===== config.mk =====
export PLATFORM = ihp-sg13g2
export DESIGN_NAME = branch_operand_fwd_flat
export DESIGN_NICKNAME = d
export VERILOG_FILES = /design/src/rtl/branch_operand_fwd_pkg.sv /design/src/rtl/branch_operand_fwd_if.sv /design/src/rtl/branch_operand_fwd_mux.sv /design/src/rtl/branch_operand_fwd.sv /design/src/flat_wrapper.sv
export SDC_FILE = /design/constraint.sdc
export NUM_CORES = 1
export LEC_CHECK = 0
export BUFFER_PORTS_ARGS = -buffer_cell sg13g2_buf_2
export CORE_ASPECT_RATIO = 0.8
export CORE_MARGIN = 20
export CORE_UTILIZATION = 44
export DETAILED_ROUTE_END_ITERATION = 6
export GPL_TIMING_DRIVEN = 0
export PLACE_DENSITY = 0.94
export SLEW_MARGIN = 20
export SYNTH_ARGS = -nofsm -noshare
export SYNTH_HDL_FRONTEND = slang
export SYNTH_SLANG_ARGS = --single-unit

===== constraint.sdc =====
create_clock -name clk -period 3.11 [get_ports clk]
set_clock_uncertainty 0.05 [all_clocks]
set_input_delay 0.311 -clock clk [delete_from_list [all_inputs] [get_ports clk]]
set_output_delay 0.311 -clock clk [all_outputs]
set_load 0.005 [all_outputs]

===== src/rtl/branch_operand_fwd_pkg.sv =====
// Shared types and constants for the ID-stage branch operand forwarding block.
// Forward-select codes, FSM state encoding and per-hazard stall depths.
package branch_operand_fwd_pkg;

    typedef enum logic [1:0] {
        FWD_RF  = 2'd0,
        FWD_MEM = 2'd1,
        FWD_WB  = 2'd2
    } fwd_sel_t;

    typedef enum logic {
        ST_IDLE  = 1'b0,
        ST_STALL = 1'b1
    } state_t;

    localparam logic [1:0] STALL_NONE     = 2'd0;
    localparam logic [1:0] STALL_LOAD_EX  = 2'd2;
    localparam logic [1:0] STALL_ALU_EX   = 2'd1;
    localparam logic [1:0] STALL_LOAD_MEM = 2'd1;

    function automatic logic [1:0] max_need(input logic [1:0] a, input logic [1:0] b);
        return (a > b) ? a : b;
    endfunction

endpackage


===== src/rtl/branch_operand_fwd_if.sv =====
// Pipeline-side bundle for branch_operand_fwd: ID sources, EX/MEM/WB writer
// state in, comparator operands and stall out.
interface branch_operand_fwd_if #(
    parameter int DATA_W = 32,
    parameter int REG_W  = 5
);
    logic              id_branch;
    logic [REG_W-1:0]  id_rs;
    logic [REG_W-1:0]  id_rt;
    logic [DATA_W-1:0] id_rs_data;
    logic [DATA_W-1:0] id_rt_data;
    logic              ex_reg_write;
    logic              ex_mem_read;
    logic [REG_W-1:0]  ex_rd;
    logic              mem_reg_write;
    logic              mem_mem_read;
    logic [REG_W-1:0]  mem_rd;
    logic [DATA_W-1:0] mem_alu_result;
    logic              wb_reg_write;
    logic [REG_W-1:0]  wb_rd;
    logic [DATA_W-1:0] wb_data;
    logic [DATA_W-1:0] cmp_a;
    logic [DATA_W-1:0] cmp_b;
    logic              stall;

    modport master (
        output id_branch, id_rs, id_rt, id_rs_data, id_rt_data,
        output ex_reg_write, ex_mem_read, ex_rd,
        output mem_reg_write, mem_mem_read, mem_rd, mem_alu_result,
        output wb_reg_write, wb_rd, wb_data,
        input  cmp_a, cmp_b, stall
    );

    modport slave (
        input  id_branch, id_rs, id_rt, id_rs_data, id_rt_data,
        input  ex_reg_write, ex_mem_read, ex_rd,
        input  mem_reg_write, mem_mem_read, mem_rd, mem_alu_result,
        input  wb_reg_write, wb_rd, wb_data,
        output cmp_a, cmp_b, stall
    );
endinterface


===== src/rtl/branch_operand_fwd_mux.sv =====
// branch_fwd_mux: one branch operand's dependency match, forward-source
// priority (MEM ALU result, then WB data, then register file) and stall need.
module branch_fwd_mux
    import branch_operand_fwd_pkg::*;
#(
    parameter int DATA_W = 32,
    parameter int REG_W  = 5
) (
    input  logic [REG_W-1:0]  src,
    input  logic [DATA_W-1:0] rf_data,
    input  logic              ex_reg_write,
    input  logic              ex_mem_read,
    input  logic [REG_W-1:0]  ex_rd,
    input  logic              mem_reg_write,
    input  logic              mem_mem_read,
    input  logic [REG_W-1:0]  mem_rd,
    input  logic [DATA_W-1:0] mem_alu_result,
    input  logic              wb_reg_write,
    input  logic [REG_W-1:0]  wb_rd,
    input  logic [DATA_W-1:0] wb_data,
    output logic [DATA_W-1:0] data,
    output logic [1:0]        need
);
    logic     src_nz;
    logic     dep_ex;
    logic     dep_mem;
    logic     dep_wb;
    fwd_sel_t sel;

    // r0 is hardwired; it can never carry a hazard or a forwarded value
    assign src_nz  = (src != '0);
    assign dep_ex  = ex_reg_write  && (ex_rd  == src) && src_nz;
    assign dep_mem = mem_reg_write && (mem_rd == src) && src_nz;
    assign dep_wb  = wb_reg_write  && (wb_rd  == src) && src_nz;

    always_comb begin
        sel = FWD_RF;
        if (dep_mem && !mem_mem_read) begin
            sel = FWD_MEM;
        end else if (dep_wb) begin
            sel = FWD_WB;
        end
    end

    always_comb begin
        data = rf_data;
        case (sel)
            FWD_MEM: data = mem_alu_result;
            FWD_WB:  data = wb_data;
            default: data = rf_data;
        endcase
    end

    always_comb begin
        need = STALL_NONE;
        if (dep_ex && ex_mem_read) begin
            need = STALL_LOAD_EX;
        end else if (dep_ex) begin
            need = STALL_ALU_EX;
        end else if (dep_mem && mem_mem_read) begin
            need = STALL_LOAD_MEM;
        end
    end

endmodule


===== src/rtl/branch_operand_fwd.sv =====
// ID-stage branch operand forwarding with counted stall FSM.
// Optional stall statistics counter enabled by BRANCH_STALL_STATS_EN.
module branch_operand_fwd
    import branch_operand_fwd_pkg::*;
#(
    parameter int DATA_W = 32,
    parameter int REG_W  = 5
`ifdef BRANCH_STALL_STATS_EN
    ,
    parameter int CNT_W  = 32
`endif
) (
    input  logic                clk,
    input  logic                reset,
    branch_operand_fwd_if.slave bus
`ifdef BRANCH_STALL_STATS_EN
    ,
    output logic [CNT_W-1:0]    stall_cycles
`endif
);
    logic [DATA_W-1:0] data_rs;
    logic [DATA_W-1:0] data_rt;
    logic [1:0]        need_rs;
    logic [1:0]        need_rt;
    logic [1:0]        need;
    state_t            state;
    state_t            state_next;
    logic [1:0]        cnt;
    logic [1:0]        cnt_next;
    logic              stall_int;

    branch_fwd_mux #(.DATA_W(DATA_W), .REG_W(REG_W)) u_mux_rs (
        .src            (bus.id_rs),
        .rf_data        (bus.id_rs_data),
        .ex_reg_write   (bus.ex_reg_write),
        .ex_mem_read    (bus.ex_mem_read),
        .ex_rd          (bus.ex_rd),
        .mem_reg_write  (bus.mem_reg_write),
        .mem_mem_read   (bus.mem_mem_read),
        .mem_rd         (bus.mem_rd),
        .mem_alu_result (bus.mem_alu_result),
        .wb_reg_write   (bus.wb_reg_write),
        .wb_rd          (bus.wb_rd),
        .wb_data        (bus.wb_data),
        .data           (data_rs),
        .need           (need_rs)
    );

    branch_fwd_mux #(.DATA_W(DATA_W), .REG_W(REG_W)) u_mux_rt (
        .src            (bus.id_rt),
        .rf_data        (bus.id_rt_data),
        .ex_reg_write   (bus.ex_reg_write),
        .ex_mem_read    (bus.ex_mem_read),
        .ex_rd          (bus.ex_rd),
        .mem_reg_write  (bus.mem_reg_write),
        .mem_mem_read   (bus.mem_mem_read),
        .mem_rd         (bus.mem_rd),
        .mem_alu_result (bus.mem_alu_result),
        .wb_reg_write   (bus.wb_reg_write),
        .wb_rd          (bus.wb_rd),
        .wb_data        (bus.wb_data),
        .data           (data_rt),
        .need           (need_rt)
    );

    // Both operands share one stall window, so the longer need covers both
    assign need = max_need(need_rs, need_rt);

    always_ff @(posedge clk) begin
        if (reset) begin
            state <= ST_IDLE;
            cnt   <= '0;
        end else begin
            state <= state_next;
            cnt   <= cnt_next;
        end
    end

    always_comb begin
        state_next = state;
        cnt_next   = cnt;
        stall_int  = 1'b0;
        case (state)
            ST_IDLE: begin
                if (bus.id_branch && (need != STALL_NONE)) begin
                    stall_int = 1'b1;
                    cnt_next  = need - 2'd1;
                    if (need > 2'd1) begin
                        state_next = ST_STALL;
                    end
                end
            end
            ST_STALL: begin
                // hazard inputs are ignored here; ID is frozen for the count
                stall_int = 1'b1;
                cnt_next  = cnt - 2'd1;
                if (cnt == 2'd1) begin
                    state_next = ST_IDLE;
                end
            end
            default: begin
                state_next = ST_IDLE;
                cnt_next   = '0;
            end
        endcase
        if (reset) begin
            stall_int = 1'b0;
        end
    end

    assign bus.cmp_a = data_rs;
    assign bus.cmp_b = data_rt;
    assign bus.stall = stall_int;

`ifdef BRANCH_STALL_STATS_EN
    localparam logic [CNT_W-1:0] CNT_ONE = {{(CNT_W-1){1'b0}}, 1'b1};

    always_ff @(posedge clk) begin
        if (reset) begin
            stall_cycles <= '0;
        end else if (stall_int && (stall_cycles != '1)) begin
            stall_cycles <= stall_cycles + CNT_ONE;
        end
    end
`endif

endmodule


===== src/flat_wrapper.sv =====
// flat-port wrapper written by rule: the top's interface ports become plain ports
module branch_operand_fwd_flat import branch_operand_fwd_pkg::*;
#(
    parameter int DATA_W = 32,
    parameter int REG_W  = 5

)
  (clk, reset, bus_id_branch, bus_id_rs, bus_id_rt, bus_id_rs_data, bus_id_rt_data, bus_ex_reg_write, bus_ex_mem_read, bus_ex_rd, bus_mem_reg_write, bus_mem_mem_read, bus_mem_rd, bus_mem_alu_result, bus_wb_reg_write, bus_wb_rd, bus_wb_data, bus_cmp_a, bus_cmp_b, bus_stall);
  branch_operand_fwd_if #(.DATA_W(DATA_W), .REG_W(REG_W)) bus_i ();
  input  logic clk;
  input  logic reset;
  input wire logic [$bits(bus_i.id_branch)-1:0] bus_id_branch;
  input wire logic [$bits(bus_i.id_rs)-1:0] bus_id_rs;
  input wire logic [$bits(bus_i.id_rt)-1:0] bus_id_rt;
  input wire logic [$bits(bus_i.id_rs_data)-1:0] bus_id_rs_data;
  input wire logic [$bits(bus_i.id_rt_data)-1:0] bus_id_rt_data;
  input wire logic [$bits(bus_i.ex_reg_write)-1:0] bus_ex_reg_write;
  input wire logic [$bits(bus_i.ex_mem_read)-1:0] bus_ex_mem_read;
  input wire logic [$bits(bus_i.ex_rd)-1:0] bus_ex_rd;
  input wire logic [$bits(bus_i.mem_reg_write)-1:0] bus_mem_reg_write;
  input wire logic [$bits(bus_i.mem_mem_read)-1:0] bus_mem_mem_read;
  input wire logic [$bits(bus_i.mem_rd)-1:0] bus_mem_rd;
  input wire logic [$bits(bus_i.mem_alu_result)-1:0] bus_mem_alu_result;
  input wire logic [$bits(bus_i.wb_reg_write)-1:0] bus_wb_reg_write;
  input wire logic [$bits(bus_i.wb_rd)-1:0] bus_wb_rd;
  input wire logic [$bits(bus_i.wb_data)-1:0] bus_wb_data;
  output wire logic [$bits(bus_i.cmp_a)-1:0] bus_cmp_a;
  output wire logic [$bits(bus_i.cmp_b)-1:0] bus_cmp_b;
  output wire logic [$bits(bus_i.stall)-1:0] bus_stall;
  assign bus_i.id_branch = bus_id_branch;
  assign bus_i.id_rs = bus_id_rs;
  assign bus_i.id_rt = bus_id_rt;
  assign bus_i.id_rs_data = bus_id_rs_data;
  assign bus_i.id_rt_data = bus_id_rt_data;
  assign bus_i.ex_reg_write = bus_ex_reg_write;
  assign bus_i.ex_mem_read = bus_ex_mem_read;
  assign bus_i.ex_rd = bus_ex_rd;
  assign bus_i.mem_reg_write = bus_mem_reg_write;
  assign bus_i.mem_mem_read = bus_mem_mem_read;
  assign bus_i.mem_rd = bus_mem_rd;
  assign bus_i.mem_alu_result = bus_mem_alu_result;
  assign bus_i.wb_reg_write = bus_wb_reg_write;
  assign bus_i.wb_rd = bus_wb_rd;
  assign bus_i.wb_data = bus_wb_data;
  assign bus_cmp_a = bus_i.cmp_a;
  assign bus_cmp_b = bus_i.cmp_b;
  assign bus_stall = bus_i.stall;
  branch_operand_fwd #(.DATA_W(DATA_W), .REG_W(REG_W)) u_core (.clk(clk), .reset(reset), .bus(bus_i));
endmodule

* Word level (Yosys, flattened, before mapping) *
Index checks and enable logic that the tools add are counted.
Widths: inputs -> output; s select.

word-level totals
  bits in registers = 3

cells by class
  add/subtract/negate cells = 2
  bitwise logic cells = 1
  reductions and logical operators = 23
  magnitude comparators = 2
  eq/ne operators = 12
  multiplexer cells = 22

operators with widths
  kind                 count
  $pmux 32 s2          2
  $eq 5x5->1           6
  $logic_and 1x1->1    19
  $mux 2               8
  $reduce_bool 5->1    2
  $mux 1               9
  $eq 2x1->1 const B   3
  $eq 2x2->1 const B   2
  $pmux 1 s2           2
  $pmux 2 s2           1
  $sub 2x1->2 const B  2
  $gt 2x1->1 const B   1
  $gt 2x2->1           1
  $ne 2x1->1 const B   1
  $reduce_bool 2->1    1
  $logic_not 1->1      1
  $not 1->1            1

* Logic depth before layout (Yosys ltp) *
Gate-level depths: netlist of the first run.

  depth after elaboration = 14
  gate-level depth with buffers = 7
  mapped depth without buffers = 6

* Cells and area by module *
From an unflattened synthesis of the first run, not the netlist that was laid out.

unflattened totals
  cells, all modules = 613
  area total of the unflattened synthesis = 5928.2 um2

modules (own cells, without submodules)
  module              instances  area an instance (um2)  cells each
  branch_fwd_mux      2          2771.8                  293
  branch_operand_fwd  1          384.6                   27

* Worst setup path before layout of the first run *
OpenSTA, ideal clock, no wires.

  path type = input-to-output
  start = input port bus_id_rs[2]
  end = output port bus_cmp_a[21]
  stages on the path = 7
  arrival time = 1131 ps
  path slack = 1618 ps
  data required time = 2749 ps
  path through = xor2_1 > nor4_2 > nand4_1 > buf_4 > buf_4 > mux2_1 > mux2_1

between the ends
  cells in the longest elaborated chain, start to end = 7
  elaborated cells on any way between the ends = 13
  those cells by class = 4 x eq/ne; 3 x mux; 6 x reduce/logical

RTL lines
  item                                               RTL line                                                    RTL
  start, declared                                    flat_wrapper.sv:13                                          input wire logic [$bits(bus_i.id_rs)-1:0] bus_id_rs;
  $eq 5x5->1 (on tied branches)                      branch_operand_fwd_mux.sv:34, branch_operand_fwd_mux.sv:33
  $logic_and 1x1->1 (on tied branches) (2 in a row)  branch_operand_fwd_mux.sv:34, branch_operand_fwd_mux.sv:33
  $mux 2 or $logic_and 1x1->1 (tied branches)        branch_operand_fwd_mux.sv:40, branch_operand_fwd_mux.sv:38
  $mux 2 *                                           branch_operand_fwd_mux.sv:38                                if (dep_mem && !mem_mem_read) begin
  $eq 2x2->1 or $eq 2x1->1 (tied branches)           branch_operand_fwd_mux.sv:47                                case (sel)
  $pmux 32 s2 *                                      branch_operand_fwd_mux.sv:47
  end, declared                                      flat_wrapper.sv:27                                          output wire logic [$bits(bus_i.cmp_a)-1:0] bus_cmp_a;

Every way passes the cells marked *; elsewhere a longest branch is shown, timed or not.

* Final worst setup path of the first run *
Ends and elaborated chain as after synthesis.

==> summary.md, run 1 <==
| Metric | Value |
|---|---|
| Status | `completed` |
| Routed len/inst | `roughly 33 um` |
| Period minus WS final | `~2 ns` |
| Synth Flop Type | `dfrbpq_1` |
| Fraction of layout cells with a size suffix above 1 | `0.532` |
| Yosys cell types | `21` |
| Synth area leaders | `mux2_1 64%, xor2_1 9.1%, buf_8 6.5%` |
| Sink of the worst hold path | `u_core.state` |
| Skew-Pair Late Insertion Delay | `between 0.15 and 0.2 ns` |
| Setup bufs post-CTS | `0` |
| Port bufs | `between 200 and 250` |
| Cell Area, Synth | `3650 sq um` |
| Post-synthesis sequential area ratio | `0.0402` |
| Routability cong. | `0.622` |
| R2R Path End | `u_core.cnt[0]` |
| DRC viols | `0` |
| CP required | `2.75 ns` |
| Commonest cells in the netlist | `128 x mux2_1, 23 x xor2_1, 10 x buf_8` |
| Global Route Usage Sum | `0.110` |
| Worst Tran Pin Value | `0.261 ns` |
| FF-to-FF path depth | `4` |
| CP Capture Type | `output port` |
| Crit path DAT | `between 1.5 and 2 ns` |
| Total Wirelength | `around 15 mm` |
| Critical setup path kind | `input pin to output port` |
| Startpoint types | `input pin` |
| Worst hold path type | `input pin to register` |
| Fin. max-slew vios | `0` |
| Hold_buf cts | `0` |
| CP Cell Sequence | `buf_2 -> nor4_1 -> nand2b_1 -> nand4_1 -> buf_4 -> buf_4 -> buf_1 -> mux2_1 -> mux2_1 -> buf_2` |
| Hold Path Cell Cnt | `2` |
| Global route total overflow | `0` |
| Syn_area_per_cell | `16.7 sq um` |
| Detailed Route Iter0 Violations | `136` |
| First-pass iteration count of the detailed router | `4` |
| R2r startpoint | `u_core.state` |
| Power density over cell area | `approximately 58 nW/um^2` |
| Fmax achieved | `a little under 500 MHz` |
| Die height | `121 um` |
| CTS tree | `done` |
| CP Buf/Inv Count | `5` |
| Die area | `between 15000 and 20000 sq um` |
| Top-area cell type share of the netlist area | `0.636` |
| Hold Path Origin | `reset` |
| Largest area contributor in the netlist | `mux2_1` |
| Syn-to-layout area delta | `60.0%` |
| Core Box Area | `roughly 7700 sq um` |
| Clk buf depth | `2` |
| Final net count | `624` |
| CP max-delay cell | `mux2_1` |
| Worst-path fanout max | `8` |
| Initial core utilization | `0.477` |
| RSZ-0062 raised after global routing | `no` |
| Largest net degree at the start of global routing | `9` |
| Max-fanout violation count | `0` |
| Vias in the first global route | `between 2000 and 3000` |
| Via count | `between 2000 and 3000` |
| Gate Count Post-Synth | `219` |
| Hold Fails Final Rpt | `0` |
| Antenna fix cells | `0` |
| Setup Viol. Count Final | `0` |
| Setup tns final | `0 ns` |
| # Taps | `0` |
| Worst slew margin | `0.896` |
| Io pins | `226` |
| R2R Setup Slk | `around 2.4 ns` |
| Post-CTS resize count | `0` |
| Leakage Power | `approximately 170 nW` |
| Final Cycle Share | `0.658` |
| Die X | `between 100 and 150 um` |
| DPL Wire Length | `13.8 mm` |
| Delay-heaviest family, CP | `buffers and inverters` |
| Max Cap Viol | `0` |
| # rows | `20` |
| Total power | `0.339 mW` |
| Max stage delay on crit path | `around 0.24 ns` |
| First-pass GRT wire length | `between 20 and 25 mm` |
| CTS H-Tree Depth | `1` |
| Yosys warnings | `1` |
| Maximum vdd drop | `between 400 and 500 uV` |
| Worst-path clk slew | `about 0.03 ns` |
| Antenna Violating Nets Remaining | `0` |
| CTS sink count | `3` |
| Initial antenna violation count | `0` |
| Most frequent cell after synthesis | `mux2_1` |
| Root buf cell | `buf_4` |
| Number of buffers created by CTS | `3` |
| Synthesized flop and latch total | `3` |
| Via-per-instance ratio | `5.47` |
==> cell usage in the layout, fill, tap and decap left out, types with 6 or more instances in the layout <==
cell       n
xnor2_1    8
buf_1     12
nand4_1    6
xor2_1    23
inv_1      7
buf_8     10
mux2_1   128
buf_4      9
buf_2    225
==> worst register-to-register path: cells and delay by family (launching register included) <==
family                 cells  stage delay (ns)
flip-flops                 1             0.20
AO/OA/AOI/OAI              2             0.21
AND/OR/NAND/NOR            1             0.07
buffers and inverters      1             0.09
==> per-layer routing <==
| metal | track usage | wire length [um] | up-vias | part of all wire |
|---|---|---|---|---|
| Metal3 | 0.170 | 6610 | 78 | 0.44 |
| Metal4 | 0.00168 | 430 | 0 | 0.029 |
| Metal5 | 0 | 0 | - | 0 |
| Metal2 | 0.285 | 8020 | 1154 | 0.53 |
| Metal1 | - | - | 1295 | - |
==> worst max path at each step <==
stage                          to  cells after the start    startpoint  slack, ns
finish              bus_cmp_a[21]                     10  bus_id_rs[2]       1.06
global route        bus_cmp_a[21]                     10  bus_id_rs[2]       0.94
CTS                 bus_cmp_a[21]                     10  bus_id_rs[2]       1.08
detailed placement  bus_cmp_a[21]                     10  bus_id_rs[2]       1.09
global placement    bus_cmp_a[23]                      9  bus_id_rs[2]       1.32
floorplan           bus_cmp_a[21]                      7  bus_id_rs[2]       1.62
==> per-stage QoR <==
stage / hold slack (ns) / util / instances / setup WS, ns / instance area [sq um]
floorplan: 0.249 / - / 221 / 1.62 / 3670
global placement: 0.273 / 0.745 / 446 / 1.32 / 5710
detailed placement: 0.282 / 0.757 / 458 / 1.09 / 5800
CTS: 0.254 / 0.763 / 462 / 1.08 / 5840
global route: 0.268 / 0.763 / 462 / 0.945 / 5840
finish: 0.258 / 0.763 / 462 / 1.06 / 5840
==> where the power goes <==
| part | internal, mW | switching, mW | total (mW) |
|---|---|---|---|
| sequential | 0.0530 | 0.000300 | 0.0533 |
| combinational | 0.147 | 0.0883 | 0.235 |
| clock | 0.0360 | 0.0143 | 0.0503 |
==> flip-flops by register name, indices dropped and copies added (netlist names) <==
| name | flops |
|---|---|
| u_core.state | 1 |
| u_core.cnt | 2 |
==> cell type report <==
| cell class | instances | area [sq um] |
|---|---|---|
| Tie cell | 3 | 21.8 |
| Clock inverter | 1 | 5.44 |
| Inverter | 6 | 32.7 |
| Sequential cell | 3 | 147 |
| Clock buffer | 3 | 43.5 |
| Multi-Input combinational cell | 193 | 3140 |
| Fill cell | 343 | 1810 |
| Timing Repair Buffer | 237 | 2130 |
| Buffer | 16 | 323 |
==> cell families after synthesis <==
family	count (synthesis)	synth area share
and+or+nand+nor	26	0.0760
AOI/OAI and AO/OA	8	0.0253
xor gates and xnor gates	31	0.123
DFF	3	0.0402
muxes	128	0.636
other	1	0.00199
buffers and inverters	22	0.0974
Note: power is estimated with default switching activity, not from simulation.
==> run 2, diff against run 1 <==
--- a/config.mk
+++ b/config.mk
@@ -8,10 +8,10 @@
 export BUFFER_PORTS_ARGS = -buffer_cell sg13g2_buf_2
 export CORE_ASPECT_RATIO = 0.8
 export CORE_MARGIN = 20
-export CORE_UTILIZATION = 44
+export CORE_UTILIZATION = 41
 export DETAILED_ROUTE_END_ITERATION = 6
 export GPL_TIMING_DRIVEN = 0
-export PLACE_DENSITY = 0.94
+export PLACE_DENSITY = 0.89
 export SLEW_MARGIN = 20
 export SYNTH_ARGS = -nofsm -noshare
 export SYNTH_HDL_FRONTEND = slang
==> constraint.sdc (replaced) <==
create_clock -name clk -period 2.1 [get_ports clk]
set_clock_uncertainty 0.05 [all_clocks]
set_input_delay 0.21 -clock clk [delete_from_list [all_inputs] [get_ports clk]]
set_output_delay 0.21 -clock clk [all_outputs]
set_load 0.005 [all_outputs]
==> run 2 against run 1 <==
Effect of this change:
- sequential share of layout area did not move
- wire length rose by 1.4%
- flip-flop and latch count did not move
- non-clock buffer count did not move
- largest power group unchanged
- final cell count did not move
==> summary.md, run 2 (synthesized netlist as in run 1, its figures left out) <==
| Metric | Value |
|---|---|
| Status | `completed` |
| Final non-filler cell total | `roughly 460` |
| Vias in the first global route | `about 2700` |
| Startpoint types | `input pin` |
| Initial core utilization | `0.438` |
| Largest net degree at the start of global routing | `9` |
| Delay-heaviest family, CP | `buffers and inverters` |
| Routed len/inst | `around 33 um` |
| Antenna Violating Nets Remaining | `0` |
| Io pins | `226` |
| Setup bufs post-CTS | `0` |
| Final Cycle Share | `0.877` |
| CP required | `around 1.8 ns` |
| CTS sink count | `3` |
| Wl on Metal2 | `7.93 mm` |
| Post-CTS resize count | `0` |
| Global route total overflow | `0` |
| Worst slack at placement | `0.274 ns` |
| Via count | `between 2000 and 3000` |
| R2r startpoint | `u_core.cnt[0]` |
| Routability cong. | `0.653` |
| Fmax achieved | `543 MHz` |
| Worst slew margin | `0.898` |
| FILL cells | `425` |
| DPL Wire Length | `~14 mm` |
| Total power | `approximately 0.50 mW` |
| Total Wirelength | `15.3 mm` |
| First-pass GRT wire length | `approximately 22 mm` |
| Power density over cell area | `around 86 nW/um^2` |
| Worst hold path type | `input pin to register` |
| Commonest non-fill, non-tap cell in the layout | `buf_2` |
| Placed Cells | `between 400 and 500` |
| Max-fanout violation count | `0` |
| Final net count | `about 620` |
| CP Capture Type | `output port` |
| Critical setup path kind | `input pin to output port` |
| RSZ-0062 raised after global routing | `no` |
| Setup ws final | `0.259 ns` |
| Hold Fails Final Rpt | `0` |
| DRC viols | `0` |
| Syn-to-layout area delta | `60.0%` |
| Port bufs | `225` |
| # rows | `21` |
| Crit path DAT | `around 1.6 ns` |
| CP max-delay cell | `nor4_1` |
| Hold_buf cts | `0` |
| First-pass iteration count of the detailed router | `4` |
| Hold Path Origin | `reset` |
| CP Cell Sequence | `buf_2 -> xor2_1 -> nor4_1 -> nand4_1 -> buf_4 -> buf_8 -> buf_1 -> mux2_1 -> mux2_1 -> buf_2` |
| # Taps | `0` |
| CTS tree | `done` |
| Setup Viol. Count Final | `0` |
| Most flop-heavy register | `u_core.cnt` |
| Number of buffers created by CTS | `3` |
| Worst Tran Pin Value | `0.257 ns` |
| Skew-Pair Late Insertion Delay | `0.15 ns` |
| Commonest cells after routing, fill and taps aside | `225 x buf_2, 128 x mux2_1, 23 x xor2_1, 12 x buf_1, 10 x buf_8` |
| Clk buf depth | `2` |
| Root buf cell | `buf_4` |
| Initial antenna violation count | `0` |
| Setup tns final | `0 ns` |
| Antenna fix cells | `0` |
| Die X | `146 um` |
| CTS H-Tree Depth | `1` |
| Period minus WS final | `about 1.8 ns` |
| Routed Metal3 length | `just over 7 mm` |
| Worst-path clk slew | `0.03 ns` |
| Core Box Area | `~8300 sq um` |
| DR WL Metal4 | `184 um` |
| Max Cap Viol | `0` |
| Fin. max-slew vios | `0` |
| Beginning of the critical path | `bus_id_rt[3]` |
| Largest regs | `u_core.cnt (2), u_core.state (1)` |
| Top layer reached by signal wires | `Metal4` |
| Via-per-instance ratio | `~5.4` |
| Worst-path fanout max | `8` |
| Fraction of layout cells with a size suffix above 1 | `0.532` |
| Max stage delay on crit path | `between 0.15 and 0.2 ns` |
| Global Route Usage Sum | `0.108` |
| Leakage Power | `around 210 nW` |
| Detailed Route Iter0 Violations | `about 110` |
| Die area | `18100 sq um` |
| Die height | `124 um` |
| CP Buf/Inv Count | `5` |
| Largest register FFs | `2` |
| Maximum vdd drop | `a little over 2000 uV` |
[run 2: cell counts in the layout (fill, tap and decap cells not counted)]
No cell type changed its count.
[run 2: worst reg2reg max path: cells and delay by family, from the launching register on]
family	cells	stage delay [ns]
buffers and inverters	1	0.07
and+or+nand+nor	1	0.15
DFF	1	0.23
AOI/OAI and AO/OA	1	0.14
[run 2: cell type report]
type,instances,area (sq um),share of cell area
repair buffers,237,2130,0.364
tie cells,3,21.8,0.00373
clock buffers,3,43.5,0.00745
plain buffers,16,323,0.0553
clock inverters,1,5.44,0.000931
multi-input cells,193,3140,0.538
flip-flops and latches,3,147,0.0251
inverters,6,32.7,0.00559
[run 2: power by group]
part	internal [mW]	total (mW)	switching (mW)
registers	0.0785	0.0789	0.000413
logic	0.218	0.350	0.132
clock network	0.0532	0.0732	0.0199
total	0.350	0.502	0.153
[run 2: path summary, 6_finish.rpt]
| path | to | slack [ns] | cells after the start |
|---|---|---|---|
| max | bus_cmp_b[30] | 0.26 | 10 |
| min | u_core.state | 0.16 | 2 |
| max reg2reg | u_core.cnt[0] | 1.31 | 3 |
| min reg2reg | u_core.state | 0.29 | 2 |
[run 2: routing by layer]
| metal | vias up | GRT usage |
|---|---|---|
| Metal3 | 38 | 0.178 |
| Metal5 | - | 0 |
| Metal1 | 1296 | - |
| Metal2 | 1170 | 0.262 |
| Metal4 | 0 | 0.000766 |
[run 2: stage by stage]
step / hold WS (ns) / utilization / area [sq um]
final: 0.161 / 0.700 / 5840
after global placement: 0.270 / 0.684 / 5710
after CTS: 0.163 / 0.700 / 5840
after detailed placement: 0.288 / 0.694 / 5800
after global routing: 0.172 / 0.700 / 5840
after floorplan: 0.216 / - / 3670
==> run 3, diff against run 2 <==
--- a/config.mk
+++ b/config.mk
@@ -9,6 +9,7 @@
 export CORE_ASPECT_RATIO = 0.8
 export CORE_MARGIN = 20
 export CORE_UTILIZATION = 41
+export CTS_BUF_LIST = sg13g2_buf_2
 export DETAILED_ROUTE_END_ITERATION = 6
 export GPL_TIMING_DRIVEN = 0
 export PLACE_DENSITY = 0.89
==> constraint.sdc (replaced) <==
create_clock -name clk -period 1.95 [get_ports clk]
set_clock_uncertainty 0.05 [all_clocks]
set_input_delay 0.195 -clock clk [delete_from_list [all_inputs] [get_ports clk]]
set_output_delay 0.195 -clock clk [all_outputs]
set_load 0.005 [all_outputs]
==> run 3 against run 2 <==
Effect of this change:
- final area is 0.25% lower
- highest routed layer unchanged
- critical path depth stayed put
- count of clock-buffer cells in the layout stayed put
- largest cell class unchanged
- global-route usage hardly changed
==> summary.md, run 3 (synthesized netlist as in run 1, its figures left out) <==
| Metric | Value |
|---|---|
| CP Cell Sequence | `buf_2 -> xor2_1 -> nor4_1 -> nand4_1 -> buf_4 -> buf_8 -> buf_1 -> mux2_1 -> mux2_1 -> buf_2` |
| Final net count | `roughly 620` |
| Worst-path fanout max | `8` |
| Syn-to-layout area delta | `59.6%` |
| Initial core utilization | `0.438` |
| CP Capture Type | `output port` |
| Via-per-instance ratio | `between 5 and 6` |
| Area post-placement | `between 5000 and 6000 sq um` |
| # Taps | `0` |
| Root buf cell | `buf_2` |
| Delay-heaviest family, CP | `buffers and inverters` |
| Io pins | `about 230` |
| Antenna Violating Nets Remaining | `0` |
| Beginning of the critical path | `bus_id_rt[3]` |
| Status | `completed` |
| CP required | `~1.7 ns` |
| DPL Wire Length | `about 14 mm` |
| Final Cycle Share | `0.927` |
| Max-fanout violation count | `0` |
| Hold Path Origin | `reset` |
| Fin. max-slew vios | `0` |
| CTS H-Tree Depth | `1` |
| Skew-Pair Late Insertion Delay | `between 0.1 and 0.15 ns` |
| Port bufs | `approximately 230` |
| First-pass iteration count of the detailed router | `4` |
| Commonest non-fill, non-tap cell in the layout | `buf_2` |
| Vias in the first global route | `about 2700` |
| Max Cap Viol | `0` |
| Worst slew margin | `0.899` |
| Worst slack at placement | `around 0.15 ns` |
| # rows | `21` |
| R2R Setup Slk | `around 1.2 ns` |
| Via count | `between 2000 and 3000` |
| DRC viols | `0` |
| Startpoint types | `input pin` |
| Total power | `between 0.5 and 0.6 mW` |
| Crit path DAT | `between 1.5 and 2 ns` |
| Detailed Route Iter0 Violations | `about 140` |
| Fin util | `0.699` |
| Worst Tran Pin Value | `roughly 0.25 ns` |
| Maximum vdd drop | `about 2700 uV` |
| Largest register FFs | `2` |
| CTS tree | `done` |
| Number of buffers created by CTS | `3` |
| Worst hold path type | `input pin to register` |
| Total Wirelength | `15.3 mm` |
| Power density over cell area | `87.9 nW/um^2` |
| Core Box Area | `between 8000 and 9000 sq um` |
| Routability cong. | `between 0.6 and 0.7` |
| Global route total overflow | `0` |
| Die X | `~150 um` |
| Fmax achieved | `between 500 and 600 MHz` |
| Largest regs | `u_core.cnt (2), u_core.state (1)` |
| Setup ws final | `0.141 ns` |
| RSZ-0062 raised after global routing | `no` |
| R2r startpoint | `u_core.cnt[0]` |
| Setup tns final | `0 ns` |
| Most flop-heavy register | `u_core.cnt` |
| Period minus WS final | `roughly 1.8 ns` |
| Die height | `124 um` |
| Setup Viol. Count Final | `0` |
| Hold Fails Final Rpt | `0` |
| Global Route Usage Sum | `0.108` |
| Fraction of layout cells with a size suffix above 1 | `0.535` |
| Clk buf depth | `2` |
| Worst-path clk slew | `0.03 ns` |
| CP Buf/Inv Count | `5` |
| CTS sink count | `3` |
| Antenna fix cells | `0` |
| First-pass GRT wire length | `about 22 mm` |
| Hold_buf cts | `0` |
| Commonest cells after routing, fill and taps aside | `229 x buf_2, 128 x mux2_1, 23 x xor2_1, 11 x buf_1, 10 x buf_8` |
| Largest net degree at the start of global routing | `9` |
| Die area | `about 18000 sq um` |
| Max stage delay on crit path | `0.19 ns` |
| Post-route cell area | `a little under 6000 sq um` |
| Leakage Power | `a little over 200 nW` |
| CP max-delay cell | `nor4_1` |
| Routed len/inst | `33.1 um` |
| Initial antenna violation count | `0` |
| Critical setup path kind | `input pin to output port` |
[run 3: cell count changes in the layout (fill, tap and decap cells not counted)]
cell	previous run	this run
buf_1	12	11
buf_2	225	229
buf_4	9	6
[run 3: path summary, 6_finish.rpt]
check                       end  depth (start not counted)
setup / recovery  bus_cmp_b[30]                         10
hold / removal     u_core.state                          2
setup reg to reg  u_core.cnt[0]                          3
hold reg to reg    u_core.state                          2
[run 3: final cells by class]
| cell class | instances | area, sq um |
|---|---|---|
| clock buffers | 3 | 27.2 |
| inverters | 6 | 32.7 |
| tie cells | 3 | 21.8 |
| fillers | 425 | 2510 |
| repair buffers | 237 | 2130 |
| plain buffers | 16 | 323 |
| multi-input cells | 193 | 3140 |
| flip-flops and latches | 3 | 147 |
| clock inverters | 1 | 5.44 |
[run 3: repair_timing]
action	CTS	global route
setup buffers	0	0
resized for setup	0	1
endpoints found under the setup margin	0	2
[run 3: metal layers]
metal   global-route usage  wire length [um]  vias to the layer above
Metal3               0.178              7150                       44
Metal4                   0               177                        0
Metal5                   0                 0                        -
Metal1                   -                 -                     1296
Metal2               0.263              7960                     1172
[run 3: worst reg2reg max path, stage by stage (launching register included)]
cell and delay, ns:
dfrbpq_1 0.23, inv_1 0.07, or3_1 0.15, a221oi_1 0.14
[run 3: metrics by stage]
stage / instances / hold WS, ns
6_report: 462 / 0.166
5_1_grt: 462 / 0.171
4_1_cts: 462 / 0.167
3_5_place_dp: 458 / 0.288
3_3_place_gp: 446 / 0.270
2_1_floorplan: 221 / 0.201
[run 3: report_power, final]
part / internal [mW] / switching [mW] / total [mW]
clock network: 0.0315 / 0.0188 / 0.0504
logic: 0.235 / 0.143 / 0.377
registers: 0.0844 / 0.000457 / 0.0849
total: 0.351 / 0.162 / 0.513
